--- config.mk ---
export PLATFORM = ihp-sg13g2
export DESIGN_NAME = acc_poll_scheduler
export DESIGN_NICKNAME = d
export VERILOG_FILES = /design/src/rtl/acc_poll_scheduler_pkg.sv /design/src/rtl/acc_poll_scheduler_timer.sv /design/src/rtl/acc_poll_scheduler.sv
export SDC_FILE = /design/constraint.sdc
export NUM_CORES = 1
export LEC_CHECK = 0
export BUFFER_PORTS_ARGS = -buffer_cell sg13g2_buf_2
export CAP_MARGIN = 20
export CELL_PAD_IN_SITES_DETAIL_PLACEMENT = 0
export CELL_PAD_IN_SITES_GLOBAL_PLACEMENT = 1
export CORE_MARGIN = 20
export CORE_UTILIZATION = 42
export CTS_CLUSTER_DIAMETER = 30
export DETAILED_ROUTE_END_ITERATION = 6
export GPL_TIMING_DRIVEN = 0
export HOLD_SLACK_MARGIN = 0.03
export PLACE_DENSITY_LB_ADDON = 0.1
export SLEW_MARGIN = 5
export SYNTH_ARGS = -nofsm -noshare
export SYNTH_HDL_FRONTEND = slang
export SYNTH_SLANG_ARGS = --single-unit
--- constraint.sdc ---
create_clock -name clk12M -period 2.2 [get_ports clk12M]
set_input_delay 0.22 -clock clk12M [delete_from_list [all_inputs] [get_ports clk12M]]
set_output_delay 0.22 -clock clk12M [all_outputs]
set_load 0.01 [all_outputs]
--- src/rtl/acc_poll_scheduler_pkg.sv ---
// Shared types and default register constants for the accelerometer poll scheduler.
package acc_pkg;

    typedef enum logic [2:0] {
        INIT_REQ,
        INIT_WAIT,
        IDLE,
        RD_REQ,
        RD_WAIT,
        PUBLISH,
        ERROR
    } acc_state_e;

    localparam logic [7:0] ACC_INIT_REG  = 8'h2D;
    localparam logic [7:0] ACC_INIT_DATA = 8'h08;
    localparam logic [7:0] ACC_DATA_REG0 = 8'h32;

    typedef struct packed {
        logic [15:0] x;
        logic [15:0] y;
        logic [15:0] z;
    } acc_sample_t;

endpackage

--- src/rtl/acc_poll_scheduler_timer.sv ---
// acc_poll_timer: free-running 0..POLL_DIV-1 counter, one-cycle tick on the wrap cycle.
module acc_poll_timer #(
    parameter int unsigned POLL_DIV = 12000
) (
    input  logic clk12M,
    input  logic rst_n,
    output logic tick
);

    localparam int unsigned CW = (POLL_DIV > 1) ? $clog2(POLL_DIV) : 1;

    logic [CW-1:0] cnt_q, cnt_d;

    always_comb begin
        tick  = (cnt_q == CW'(POLL_DIV - 1));
        cnt_d = tick ? '0 : cnt_q + CW'(1);
    end

    always_ff @(posedge clk12M) begin
        if (!rst_n) begin
            cnt_q <= '0;
        end else begin
            cnt_q <= cnt_d;
        end
    end

endmodule

--- src/rtl/acc_poll_scheduler.sv ---
// acc_poll_scheduler: one config write after reset, then six byte reads per poll tick into a sample.
// Build option ACC_RETRY_EN: retry a failed transaction up to 3 times before entering ERROR.
module acc_poll_scheduler
    import acc_pkg::*;
#(
    parameter int unsigned POLL_DIV    = 12000,
    parameter logic [7:0]  INIT_REG    = ACC_INIT_REG,
    parameter logic [7:0]  INIT_DATA   = ACC_INIT_DATA,
    parameter logic [7:0]  DATA_REG0   = ACC_DATA_REG0,
    parameter int unsigned RSP_TIMEOUT = 4095
) (
    input  logic        clk12M,
    input  logic        rst_n,
    output logic        cmd_valid,
    input  logic        cmd_ready,
    output logic        cmd_rw,
    output logic [7:0]  cmd_reg,
    output logic [7:0]  cmd_wdata,
    input  logic        rsp_valid,
    input  logic        rsp_nack,
    input  logic [7:0]  rsp_rdata,
    output logic [15:0] acc_x,
    output logic [15:0] acc_y,
    output logic [15:0] acc_z,
    output logic        sample_valid,
    output logic        overrun,
    output logic        err
);

    localparam int unsigned TW = $clog2(RSP_TIMEOUT);

    acc_state_e      state_q, state_d;
    logic [2:0]      idx_q, idx_d;
    logic [TW-1:0]   to_q, to_d;
    logic [5:0][7:0] bytes_q, bytes_d;
    acc_sample_t     sample_q, sample_d;
    logic            cmd_valid_q, cmd_valid_d;
    logic            cmd_rw_q, cmd_rw_d;
    logic [7:0]      cmd_reg_q, cmd_reg_d;
    logic [7:0]      cmd_wdata_q, cmd_wdata_d;
    logic            sample_valid_q, sample_valid_d;
    logic            overrun_q, overrun_d;
    logic            err_q, err_d;
    logic            tick;
    logic            hs;
    logic            fail;
`ifdef ACC_RETRY_EN
    logic [1:0]      retry_q, retry_d;
`endif

    acc_poll_timer #(.POLL_DIV(POLL_DIV)) u_timer (
        .clk12M (clk12M),
        .rst_n  (rst_n),
        .tick   (tick)
    );

    always_comb begin
        state_d        = state_q;
        idx_d          = idx_q;
        to_d           = to_q;
        bytes_d        = bytes_q;
        sample_d       = sample_q;
        sample_valid_d = 1'b0;
        fail           = 1'b0;
        // Handshake uses the registered strobe so the reset cycle can never be accepted.
        hs             = cmd_valid_q && cmd_ready;
        overrun_d      = tick && !(state_q == IDLE || state_q == ERROR);
`ifdef ACC_RETRY_EN
        retry_d        = retry_q;
`endif

        case (state_q)
            INIT_REQ: begin
                if (hs) begin
                    state_d = INIT_WAIT;
                    to_d    = '0;
                end
            end
            INIT_WAIT, RD_WAIT: begin
                if (rsp_valid && !rsp_nack) begin
`ifdef ACC_RETRY_EN
                    retry_d = '0;
`endif
                    if (state_q == INIT_WAIT) begin
                        state_d = IDLE;
                    end else begin
                        bytes_d[idx_q] = rsp_rdata;
                        if (idx_q == 3'd5) begin
                            state_d = PUBLISH;
                        end else begin
                            idx_d   = idx_q + 3'd1;
                            state_d = RD_REQ;
                        end
                    end
                end else if (rsp_valid || to_q == TW'(RSP_TIMEOUT - 1)) begin
                    fail = 1'b1;
                end else begin
                    to_d = to_q + TW'(1);
                end
            end
            IDLE: begin
                if (tick) begin
                    idx_d   = '0;
                    state_d = RD_REQ;
                end
            end
            RD_REQ: begin
                if (hs) begin
                    state_d = RD_WAIT;
                    to_d    = '0;
                end
            end
            PUBLISH: begin
                sample_d.x     = {bytes_q[1], bytes_q[0]};
                sample_d.y     = {bytes_q[3], bytes_q[2]};
                sample_d.z     = {bytes_q[5], bytes_q[4]};
                sample_valid_d = 1'b1;
                state_d        = IDLE;
            end
            ERROR: begin
                if (tick) begin
                    state_d = INIT_REQ;
                end
            end
            default: state_d = INIT_REQ;
        endcase

        if (fail) begin
`ifdef ACC_RETRY_EN
            if (retry_q == 2'd3) begin
                retry_d = '0;
                state_d = ERROR;
            end else begin
                retry_d = retry_q + 2'd1;
                state_d = (state_q == INIT_WAIT) ? INIT_REQ : RD_REQ;
            end
`else
            state_d = ERROR;
`endif
        end

        // Command fields are registered from the next state and held outside the request states.
        cmd_valid_d = (state_d == INIT_REQ) || (state_d == RD_REQ);
        cmd_rw_d    = cmd_rw_q;
        cmd_reg_d   = cmd_reg_q;
        cmd_wdata_d = cmd_wdata_q;
        if (state_d == INIT_REQ) begin
            cmd_rw_d    = 1'b0;
            cmd_reg_d   = INIT_REG;
            cmd_wdata_d = INIT_DATA;
        end else if (state_d == RD_REQ) begin
            cmd_rw_d    = 1'b1;
            cmd_reg_d   = DATA_REG0 + {5'd0, idx_d};
            cmd_wdata_d = '0;
        end
        err_d = (state_d == ERROR);
    end

    always_ff @(posedge clk12M) begin
        if (!rst_n) begin
            state_q        <= INIT_REQ;
            idx_q          <= '0;
            to_q           <= '0;
            bytes_q        <= '0;
            sample_q       <= '0;
            cmd_valid_q    <= 1'b0;
            cmd_rw_q       <= 1'b0;
            cmd_reg_q      <= '0;
            cmd_wdata_q    <= '0;
            sample_valid_q <= 1'b0;
            overrun_q      <= 1'b0;
            err_q          <= 1'b0;
        end else begin
            state_q        <= state_d;
            idx_q          <= idx_d;
            to_q           <= to_d;
            bytes_q        <= bytes_d;
            sample_q       <= sample_d;
            cmd_valid_q    <= cmd_valid_d;
            cmd_rw_q       <= cmd_rw_d;
            cmd_reg_q      <= cmd_reg_d;
            cmd_wdata_q    <= cmd_wdata_d;
            sample_valid_q <= sample_valid_d;
            overrun_q      <= overrun_d;
            err_q          <= err_d;
        end
    end

`ifdef ACC_RETRY_EN
    always_ff @(posedge clk12M) begin
        if (!rst_n) begin
            retry_q <= '0;
        end else begin
            retry_q <= retry_d;
        end
    end
`endif

    assign cmd_valid    = cmd_valid_q;
    assign cmd_rw       = cmd_rw_q;
    assign cmd_reg      = cmd_reg_q;
    assign cmd_wdata    = cmd_wdata_q;
    assign acc_x        = sample_q.x;
    assign acc_y        = sample_q.y;
    assign acc_z        = sample_q.z;
    assign sample_valid = sample_valid_q;
    assign overrun      = overrun_q;
    assign err          = err_q;

endmodule

# After elaboration in Yosys (flattened, before gate mapping)
# Index checks and enable logic that the tools add are counted.
# word_totals
reg_bits,141
input_bits,13
out_inout_bits,69
elab_cells,91
# classes
n_addsub,4
magnitude_cmp,2
eq_ne,14
n_mux,29
n_bitwise,2
n_reduce_logical,19
# op_table
op,n
$bwmux 48,1
$mux 12,3
$mux 3,12
$demux 8 s3,1
$pmux 12 s2,1
$pmux 3 s6,1
$eq 3x3->1 const B,5
$add 14x1->14 const B,1
$eq 14x14->1 const B,1
$add 12x1->12 const B,1
$eq 12x12->1 const B,1
$mux 6,2
$eq 3x2->1 const B,3
$mux 4,2
$mux 8,1
$reduce_or 2->1,4
$add 6x3->7 const A,1
$logic_not 3->1,2
$pmux 3 s2,1
$logic_and 1x1->1,4
$lt 3x4->1 const B,1
$mux 1,4
$ne 2x2->1 const B,2
$reduce_and 4->1,1
9 further kinds,14

# Longest topological paths before layout
# Gate-level depths: netlist of run 1.
# logic_depth
depth_word,9
ltp_mapped,10
depth_no_buf,6

# By module
# A second synthesis of run 1 with hierarchy kept.
# unflattened
cells_unflattened,700
hier_area_um2,12063.8
# modules_own_cells
mod,instances,cells_each,area_per_inst_um2,seq_area_each_um2
acc_poll_scheduler,1,626,10788.3,6123.6
acc_poll_timer,1,74,1275.5,685.8

# Least setup slack after synthesis of run 1
# No wires, ideal clock.
# synth_path
path_kind,flip-flop to flip-flop
from,reg u_timer.cnt_q[1]
to,reg cmd_reg_q[2] (netlist: cmd_reg[2])
setup_ps,138
arrival_time_ps,1315
required_ps,2062
path_slack_ps,747
path_stages_with_launch,10
path_buffers,3
synth_period_minus_slack_ps,1453
cell_sequence,dfrbpq_1 -> and4_1 -> buf_4 -> nor2b_2 -> nand4_1 -> buf_4 -> a221oi_1 -> buf_4 -> a22oi_1 -> a221oi_1
# synth_between
elab_chain_len,6
elab_cells_between_ends,13
classes_between,add/sub (1); eq/ne (2); mux (8); reduce/logical (2)
# synth_lines
element,line_no,rtl
from (decl),acc_poll_scheduler_timer.sv:12,"logic [CW-1:0] cnt_q, cnt_d;"
from (signal assigned),acc_poll_scheduler_timer.sv:23,cnt_q <= cnt_d;
$eq 14x14->1 *,acc_poll_scheduler_timer.sv:15,tick = (cnt_q == CW'(POLL_DIV - 1));
"$mux 3, on equally long branches","acc_poll_scheduler.sv:102, acc_poll_scheduler.sv:121",
$pmux 3 s2 or $pmux 3 s6 (tied branches),acc_poll_scheduler.sv:72,case (state_q)
$add 6x3->7 or $mux 3 (tied branches),"acc_poll_scheduler.sv:153, acc_poll_scheduler.sv:128",
$mux 6 (tied with other cells),acc_poll_scheduler.sv:151,end else if (state_d == RD_REQ) begin
$mux 6 or $reduce_bool 2->1 (tied branches),-,
to (signal assigned),acc_poll_scheduler.sv:181,cmd_reg_q <= cmd_reg_d;
to (decl),acc_poll_scheduler.sv:39,"logic [7:0] cmd_reg_q, cmd_reg_d;"
# Mark *: on every way between the ends. The rest lies on a longest branch, timed or not. The select of a mux whose other input is x is not followed.
# A chain may end at the register's enable or synchronous reset.

# Worst setup path after layout of run 1
# layout_path
from,reg state_q[0]
to,reg to_q[6]
# layout_between
elab_chain_len,4
elab_cells_between_ends,12
classes_between,eq/ne (6); mux (1); reduce/logical (5)
# layout_lines
element,line_no,rtl
from (decl),acc_poll_scheduler.sv:32,"acc_state_e state_q, state_d;"
from (signal assigned),acc_poll_scheduler.sv:174,state_q <= state_d;
$eq 3x1->1 (tied with other cells),acc_poll_scheduler.sv:72,
"$reduce_or 2->1, on equally long branches",-,
$ne 2x2->1 (no line) (tied with other cells),-,
$reduce_and 4->1 (no line),-,
to (signal assigned),acc_poll_scheduler.sv:176,to_q <= to_d;
to (decl),acc_poll_scheduler.sv:34,"logic [TW-1:0] to_q, to_d;"
# Several ways; a longest one is shown, not always the timed one.

==> metrics.md, run 1 <==
| Metric | Value |
|---|---|
| Status | `finished with violations` |
| Failing checks | `max-fanout violations` |
| Max-fanout violation count | `1` |
| Top Family by Delay on Critical Path | `buffers and inverters` |
| Grt ovf | `0` |
| PostCTS Resize Cnt | `0` |
| Port Buf Inserts | `roughly 70` |
| Unrepaired setup endpoints after global routing | `false` |
| Minimum clock period after layout | `2.005 ns` |
| Routed vias | `approximately 5,500` |
| Post-CTS Setup Inserts | `0` |
| Largest net degree at the start of global routing | `17` |
| CTS tree | `done` |
| Crit share post-route | `0.9114` |
| Static leakage | `between 800 and 900 nW` |
| Core Box Area | `between 0.02 and 0.03 mm²` |
| Antenna diodes | `0` |
| Number of nets in the layout | `between 1,000 and 1,500` |
| Worst Path Arrival | `approximately 2.3 ns` |
| Htree depth | `5` |
| Max stage delay cell, worst path | `a221oi_1` |
| CP cell instances | `buf_4 -> buf_1 -> nand3_1 -> a221oi_1 -> o21ai_1 -> buf_1 -> buf_1 -> buf_2 -> buf_1 -> nor2b_1 -> mux2_1` |
| CTS root buf | `buf_8` |
| Synth-to-Final Area Change | `30.16%` |
| Critical Path Source Type | `register` |
| Yosys warns | `1` |
| Tap cell count | `0` |
| Initial Utilization | `0.4351` |
| Wire per inst | `about 26 µm` |
| Post-Syn Instances | `roughly 690` |
| All-layer global routing usage | `0.08202` |
| Yosys reg bits | `139` |
| CP most frequent cell | `buf_1` |
| Final Wtd Congestion | `about 0.51` |
| Slew @ Worst Pin | `between 0.3 and 0.4 ns` |
| Fill count | `1,512` |
| Initial antenna violation count | `0` |
| Die height | `between 200 and 250 µm` |
| Slew margin rel. | `0.8729` |
| Largest register by flop count | `bytes_q` |
| Seq/Total Area, Yosys | `0.5748` |
| WL final | `~26,000 µm` |
| CP Class | `reg2reg` |
| Drc violations | `0` |
| Clock Sinks | `139` |
| Slowest Stage Delay on Critical Path | `approximately 0.3 ns` |
| Hold Path Class | `in2reg` |
| Worst-case clock buffer depth | `3` |
| Hold-fix buffers, CTS | `0` |
| Worst Clk Skew | `between 0.02 and 0.025 ns` |
| Worst-Skew Late Latency | `approximately 0.38 ns` |
| Die ar. | `roughly 0.043 mm²` |
| Finished Cell Area | `approximately 0.015 mm²` |
| Worst EP required | `roughly 2.5 ns` |
| TritonRoute pass-1 iters | `4` |
| Max IR drop VDD | `between 0.003 and 0.004 V` |
| CP Capture Type | `register` |
| DP Worst Slack | `around 0.2 ns` |
| Pwr Total | `slightly below 7 mW` |
| Vias in the first global route | `5,840` |
| DRT iter0 DRCs | `approximately 270` |
| Clock transition at the registers of the reported paths | `around 0.030 ns` |
| Vias per cell | `between 5 and 6` |
| Synth unique cells | `35` |
| CP bufs+invs | `6` |
| Synthesized area | `between 0.01 and 0.015 mm²` |
| Critical Path Fanout Max | `8` |
| Final setup viols | `0` |
| Pwr Density | `between 400 and 500 mW/mm²` |
| Final hold violations | `0` |
| Max Slew Vio Count | `0` |
| Fmax | `498.7 MHz` |
| Rows | `43` |
| Dpl cell area | `approximately 0.014 mm²` |
| Dpl hpwl | `around 20,000 µm` |
| Final ANT Viol Nets | `0` |
| Number of flip-flops in the largest register | `48` |
| Setup TNS Final | `0 ns` |
| First-pass GRT wire length | `39,760 µm` |
| Number of max-cap violations | `0` |
| Num CTS Buffers | `49` |
| Synth Area per Inst | `approximately 17 µm²` |
| Share of cells above drive strength 1 | `0.1409` |
| Fin Hold WS | `around 0.08 ns` |
| Chip width | `just over 200 µm` |
| Setup WS post-layout | `roughly 0.2 ns` |
| Main synth FF type | `dfrbpq_1` |
| Top-Level Pins | `between 80 and 90` |
## Yosys cell counts, types with 2 or more instances
cell type / instances / area [µm²]
xnor2_1: 6 / 87.09
a221oi_1: 4 / 58.06
and3_1: 5 / 63.50
mux2_1: 20 / 362.9
nor2_1: 30 / 217.7
a21o_1: 5 / 63.50
nor2b_2: 2 / 25.40
dfrbpq_1: 139 / 6809
buf_1: 47 / 341.1
and2_1: 26 / 235.9
buf_4: 7 / 101.6
a22oi_1: 3 / 32.55
inv_1: 17 / 92.53
and4_1: 5 / 72.58
nor2b_1: 6 / 54.43
a21oi_1: 105 / 952.6
xor2_1: 8 / 116.1
or3_1: 6 / 76.20
nor4_1: 2 / 21.77
nor3_1: 8 / 72.58
buf_2: 9 / 81.65
o21ai_1: 25 / 226.8
nand2b_1: 12 / 108.9
nand3_1: 66 / 598.8
nand4_1: 6 / 65.32
nand2_1: 111 / 805.6
## area by class of cell
class,count,area [µm²],area share
clock buffers,49,1504,0.09755
flip-flops and latches,139,6809,0.4416
multi-input cells,467,4398,0.2852
tie cells,148,1074,0.06966
inverters,18,99.79,0.006472
plain buffers,63,524.4,0.03401
repair buffers,113,948.9,0.06154
clock inverters,11,59.88,0.003883
## per-stage QoR
| stage | utilization | instances |
|---|---|---|
| 2_1_floorplan | - | 835 |
| 3_3_place_gp | 0.4976 | 906 |
| 3_5_place_dp | 0.5088 | 948 |
| 4_1_cts | 0.5663 | 1008 |
| 5_1_grt | 0.5663 | 1008 |
| 6_report | 0.5663 | 1008 |
## worst reg2reg max path: cells and delay by family, from the launching register on
kind | cells | stage delay, ns
DFF | 1 | 0.20
AOI/OAI and AO/OA | 2 | 0.38
buffers and inverters | 6 | 0.84
muxes | 1 | 0.18
and+or+nand+nor | 2 | 0.28
## placed cells by master (no fill, tap or decap), types with 26 or more instances in the layout
cell,count
nor2_1,30
a21oi_1,105
dfrbpq_1,139
inv_1,28
nand2_1,111
nand3_1,66
and2_1,26
buf_1,89
tiehi,139
buf_2,80
buf_8,33
## cells by family (layout without fill, tap and decap cells)
group | after synthesis | in the layout | synth area share
AND/OR/NAND/NOR | 291 | 291 | 0.2109
XOR/XNOR | 14 | 14 | 0.01715
AO/OA/AOI/OAI | 142 | 142 | 0.1126
flip-flops | 139 | 139 | 0.5748
other | 2 | 148 | 0.001225
multiplexers | 20 | 20 | 0.03063
buffers and inverters | 81 | 254 | 0.05269
## final timing paths
| path | startpoint | slack, ns | to | cells past startpoint |
|---|---|---|---|---|
| min reg2reg | bytes_q[30] | 0.29 | acc_y[14] | 2 |
| min | rsp_rdata[0] | 0.08 | bytes_q[0] | 3 |
| max | state_q[0] | 0.19 | to_q[6] | 11 |
| max reg2reg | state_q[0] | 0.19 | to_q[6] | 11 |
## report_power, final
group          total [mW]  switching [mW]  internal [mW]
combinational       0.370           0.254          0.116
clock                3.09           0.924           2.17
sequential           3.49          0.0189           3.48
## metal layers
| layer | wire length (µm) | vias to the layer above | track usage |
|---|---|---|---|
| Metal4 | 482 | 0 | 0 |
| Metal1 | - | 2921 | - |
| Metal3 | 11610 | 110 | 0.1346 |
| Metal5 | 0 | - | 0 |
| Metal2 | 13830 | 2477 | 0.2002 |
No activity file was read; power rests on OpenSTA's default activity.
==> inputs of run 2 (changes only) <==
--- a/config.mk
+++ b/config.mk
@@ -9,6 +9,7 @@
 export CAP_MARGIN = 20
 export CELL_PAD_IN_SITES_DETAIL_PLACEMENT = 0
 export CELL_PAD_IN_SITES_GLOBAL_PLACEMENT = 1
+export CORE_ASPECT_RATIO = 0.7
 export CORE_MARGIN = 20
 export CORE_UTILIZATION = 42
 export CTS_CLUSTER_DIAMETER = 30
==> run 2 against run 1 <==
The flow still finishes with violations (max-fanout violations). Register-to-register slack improved by 0.03 ns. Critical path type unchanged. Via count fell by 0.84%. Routed wire length rose by 0.12%. Largest cell class unchanged. Sequential share of layout area barely moved. Power rose by 0.18%. Clock skew fell by 0.00071 ns. First-iteration DRC count fell by 27%. Sequential cell count did not move. Clock power barely moved.
==> metrics.md, run 2 (synthesized netlist as in run 1, its figures left out) <==
| Metric | Value |
|---|---|
| Status | `finished with violations (unchanged)` |
| Failing checks | `max-fanout violations (unchanged)` |
| Top-Level Pins | `82 (unchanged)` |
| Max-fanout violation count | `1 (unchanged)` |
| Grt ovf | `0 (unchanged)` |
| Worst-case clock buffer depth | `3 (unchanged)` |
| Die height | `180.5 µm (was 207.9 µm)` |
| PostCTS Resize Cnt | `0 (unchanged)` |
| CP Class | `reg2reg (unchanged)` |
| Initial Utilization | `0.4349 (was 0.4351)` |
| Worst Hold Endpoint | `bytes_q[42] (was bytes_q[0])` |
| Worst Clk Skew | `0.02263 ns (was 0.02333 ns)` |
| Synth-to-Final Area Change | `30.22% (was 30.16%)` |
| Minimum clock period after layout | `1.974 ns (was 2.005 ns)` |
| Final hold violations | `0 (unchanged)` |
| Static leakage | `818.0 nW (was 813.9 nW)` |
| Fin Hold WS | `0.1035 ns (was 0.08087 ns)` |
| Final core occ | `0.5663 (about the same)` |
| Final Wtd Congestion | `0.5017 (was 0.5144)` |
| Max Slew Vio Count | `0 (unchanged)` |
| Die ar. | `0.04345 mm² (was 0.04324 mm²)` |
| Core Box Area | `0.02724 mm² (was 0.02723 mm²)` |
| Tap cell count | `0 (unchanged)` |
| Hold_sp | `rsp_rdata[2] (was rsp_rdata[0])` |
| FF-to-FF setup slack | `0.23 ns (was 0.19 ns)` |
| WL final | `25,950 µm (was 25,920 µm)` |
| Number of nets in the layout | `1,013 (was 1,012)` |
| TritonRoute pass-1 iters | `4 (unchanged)` |
| Num CTS Buffers | `49 (unchanged)` |
| Routed vias | `5,462 (was 5,508)` |
| Reg2Reg Launch Point | `state_q[0] (unchanged)` |
| All-layer global routing usage | `0.08061 (was 0.08202)` |
| RR Endpoint | `to_q[6] (unchanged)` |
| Worst EP required | `2.45 ns (was 2.46 ns)` |
| FF-to-FF path depth | `11 (unchanged)` |
| Final setup viols | `0 (unchanged)` |
| Chip width | `240.7 µm (was 207.9 µm)` |
| Vias per cell | `5.413 (was 5.464)` |
| Hold Path Cell Cnt | `3 (unchanged)` |
| Dpl hpwl | `20,140 µm (was 20,000 µm)` |
| Share of cells above drive strength 1 | `0.1407 (was 0.1409)` |
| Slew margin rel. | `0.8536 (was 0.8729)` |
| Final ANT Viol Nets | `0 (unchanged)` |
| Crit share post-route | `0.8971 (was 0.9114)` |
| Vias in the first global route | `5,863 (was 5,840)` |
| Number of flip-flops in the largest register | `48 (unchanged)` |
| Largest net degree at the start of global routing | `17 (unchanged)` |
| Wire per inst | `25.72 µm (about the same)` |
| Worst-Skew Late Latency | `0.38 ns (about the same)` |
| Number of max-cap violations | `0 (unchanged)` |
| CP startpoint | `state_q[0] (unchanged)` |
| Clock transition at the registers of the reported paths | `0.03 ns (about the same)` |
| Slew @ Worst Pin | `0.3672 ns (was 0.3188 ns)` |
| Rows | `36 (was 43)` |
| Critical Path Source Type | `register (unchanged)` |
| CTS tree | `done (unchanged)` |
| Antenna diodes | `0 (unchanged)` |
| Fmax | `506.7 MHz (was 498.7 MHz)` |
| Initial antenna violation count | `0 (unchanged)` |
| Pwr Density | `451.9 mW/mm² (was 451.3 mW/mm²)` |
| Worst Path Arrival | `2.23 ns (was 2.26 ns)` |
| CTS root buf | `buf_8 (unchanged)` |
| First-pass GRT wire length | `40,590 µm (was 39,760 µm)` |
| Largest register by flop count | `bytes_q (unchanged)` |
| Hold Path Class | `in2reg (unchanged)` |
| Clock Sinks | `139 (unchanged)` |
| DRT iter0 DRCs | `199 (was 274)` |
| Max IR drop VDD | `0.009899 V (was 0.003887 V)` |
| Critical Path Fanout Max | `8 (unchanged)` |
| CP Capture Type | `register (unchanged)` |
| Port Buf Inserts | `71 (unchanged)` |
| Setup TNS Final | `0 ns (unchanged)` |
| Htree depth | `5 (unchanged)` |
| Most frequent cells in the layout | `139 x dfrbpq_1, 139 x tiehi, 111 x nand2_1 (unchanged)` |
| Unrepaired setup endpoints after global routing | `false (unchanged)` |
| Drc violations | `0 (unchanged)` |
## run 2: cell types whose count changed in the layout (fill, tap and decap cells not counted)
cell	previous run	this run
buf_1	89	90
## run 2: repair_timing
action / CTS / global route
setup buffers: 0 / 1
hold endpoints to repair: 0 / 0
endpoints found under the setup margin: 0 / 2
hold buffers: 0 / 0
## run 2: final cells by class
cell class,instances,area (µm²)
fill,1514,11810
sequential,139,6809
multi-input combinational,467,4398
clock buffer,49,1504
tie,148,1074
timing repair buffer,114,956.2
buffer,63,524.4
inverter,18,99.79
clock inverter,11,59.88
## run 2: metal layers
layer,share of wire,GRT usage,up-vias,wire (µm)
Metal4,0.014,0,2,375
Metal3,0.49,0.1429,64,12600
Metal2,0.50,0.1832,2460,12970
Metal1,-,-,2936,-
Metal5,0.00015,0,-,4
## run 2: how the worst max path moves through the flow
| stage | slack, ns | cells past startpoint | end |
|---|---|---|---|
| CTS | 0.15 | 11 | to_q[6] |
| floorplan | 0.75 | 9 | cmd_reg[2] |
| finish | 0.23 | 11 | to_q[6] |
| global route | 0.03 | 11 | to_q[6] |
| detailed placement | 0.17 | 11 | to_q[6] |
| global placement | 0.53 | 9 | cmd_reg[1] |
## run 2: power breakdown
part           internal, mW  switching (mW)
Clock                  2.17           0.934
Combinational         0.117           0.256
Sequential             3.48          0.0189
## run 2: critical path, cell delays in order (launching register included)
cell,delay (ns)
dfrbpq_1,0.20
buf_4,0.12
buf_1,0.19
nand3_1,0.18
a221oi_1,0.24
o21ai_1,0.08
buf_1,0.11
buf_1,0.17
buf_2,0.13
buf_1,0.15
nor2b_1,0.11
mux2_1,0.18
## run 2: stage by stage
step / cell area [µm²] / setup WS, ns / power (mW) / instances
3_5_place_dp: 13850 / 0.1744 / 3.889 / 948
4_1_cts: 15420 / 0.1534 / 6.994 / 1008
3_3_place_gp: 13550 / 0.5253 / 3.851 / 906
6_report: 15430 / 0.2265 / 6.970 / 1009
5_1_grt: 15430 / 0.03202 / 7.184 / 1009
2_1_floorplan: 12910 / 0.7471 / 3.737 / 835
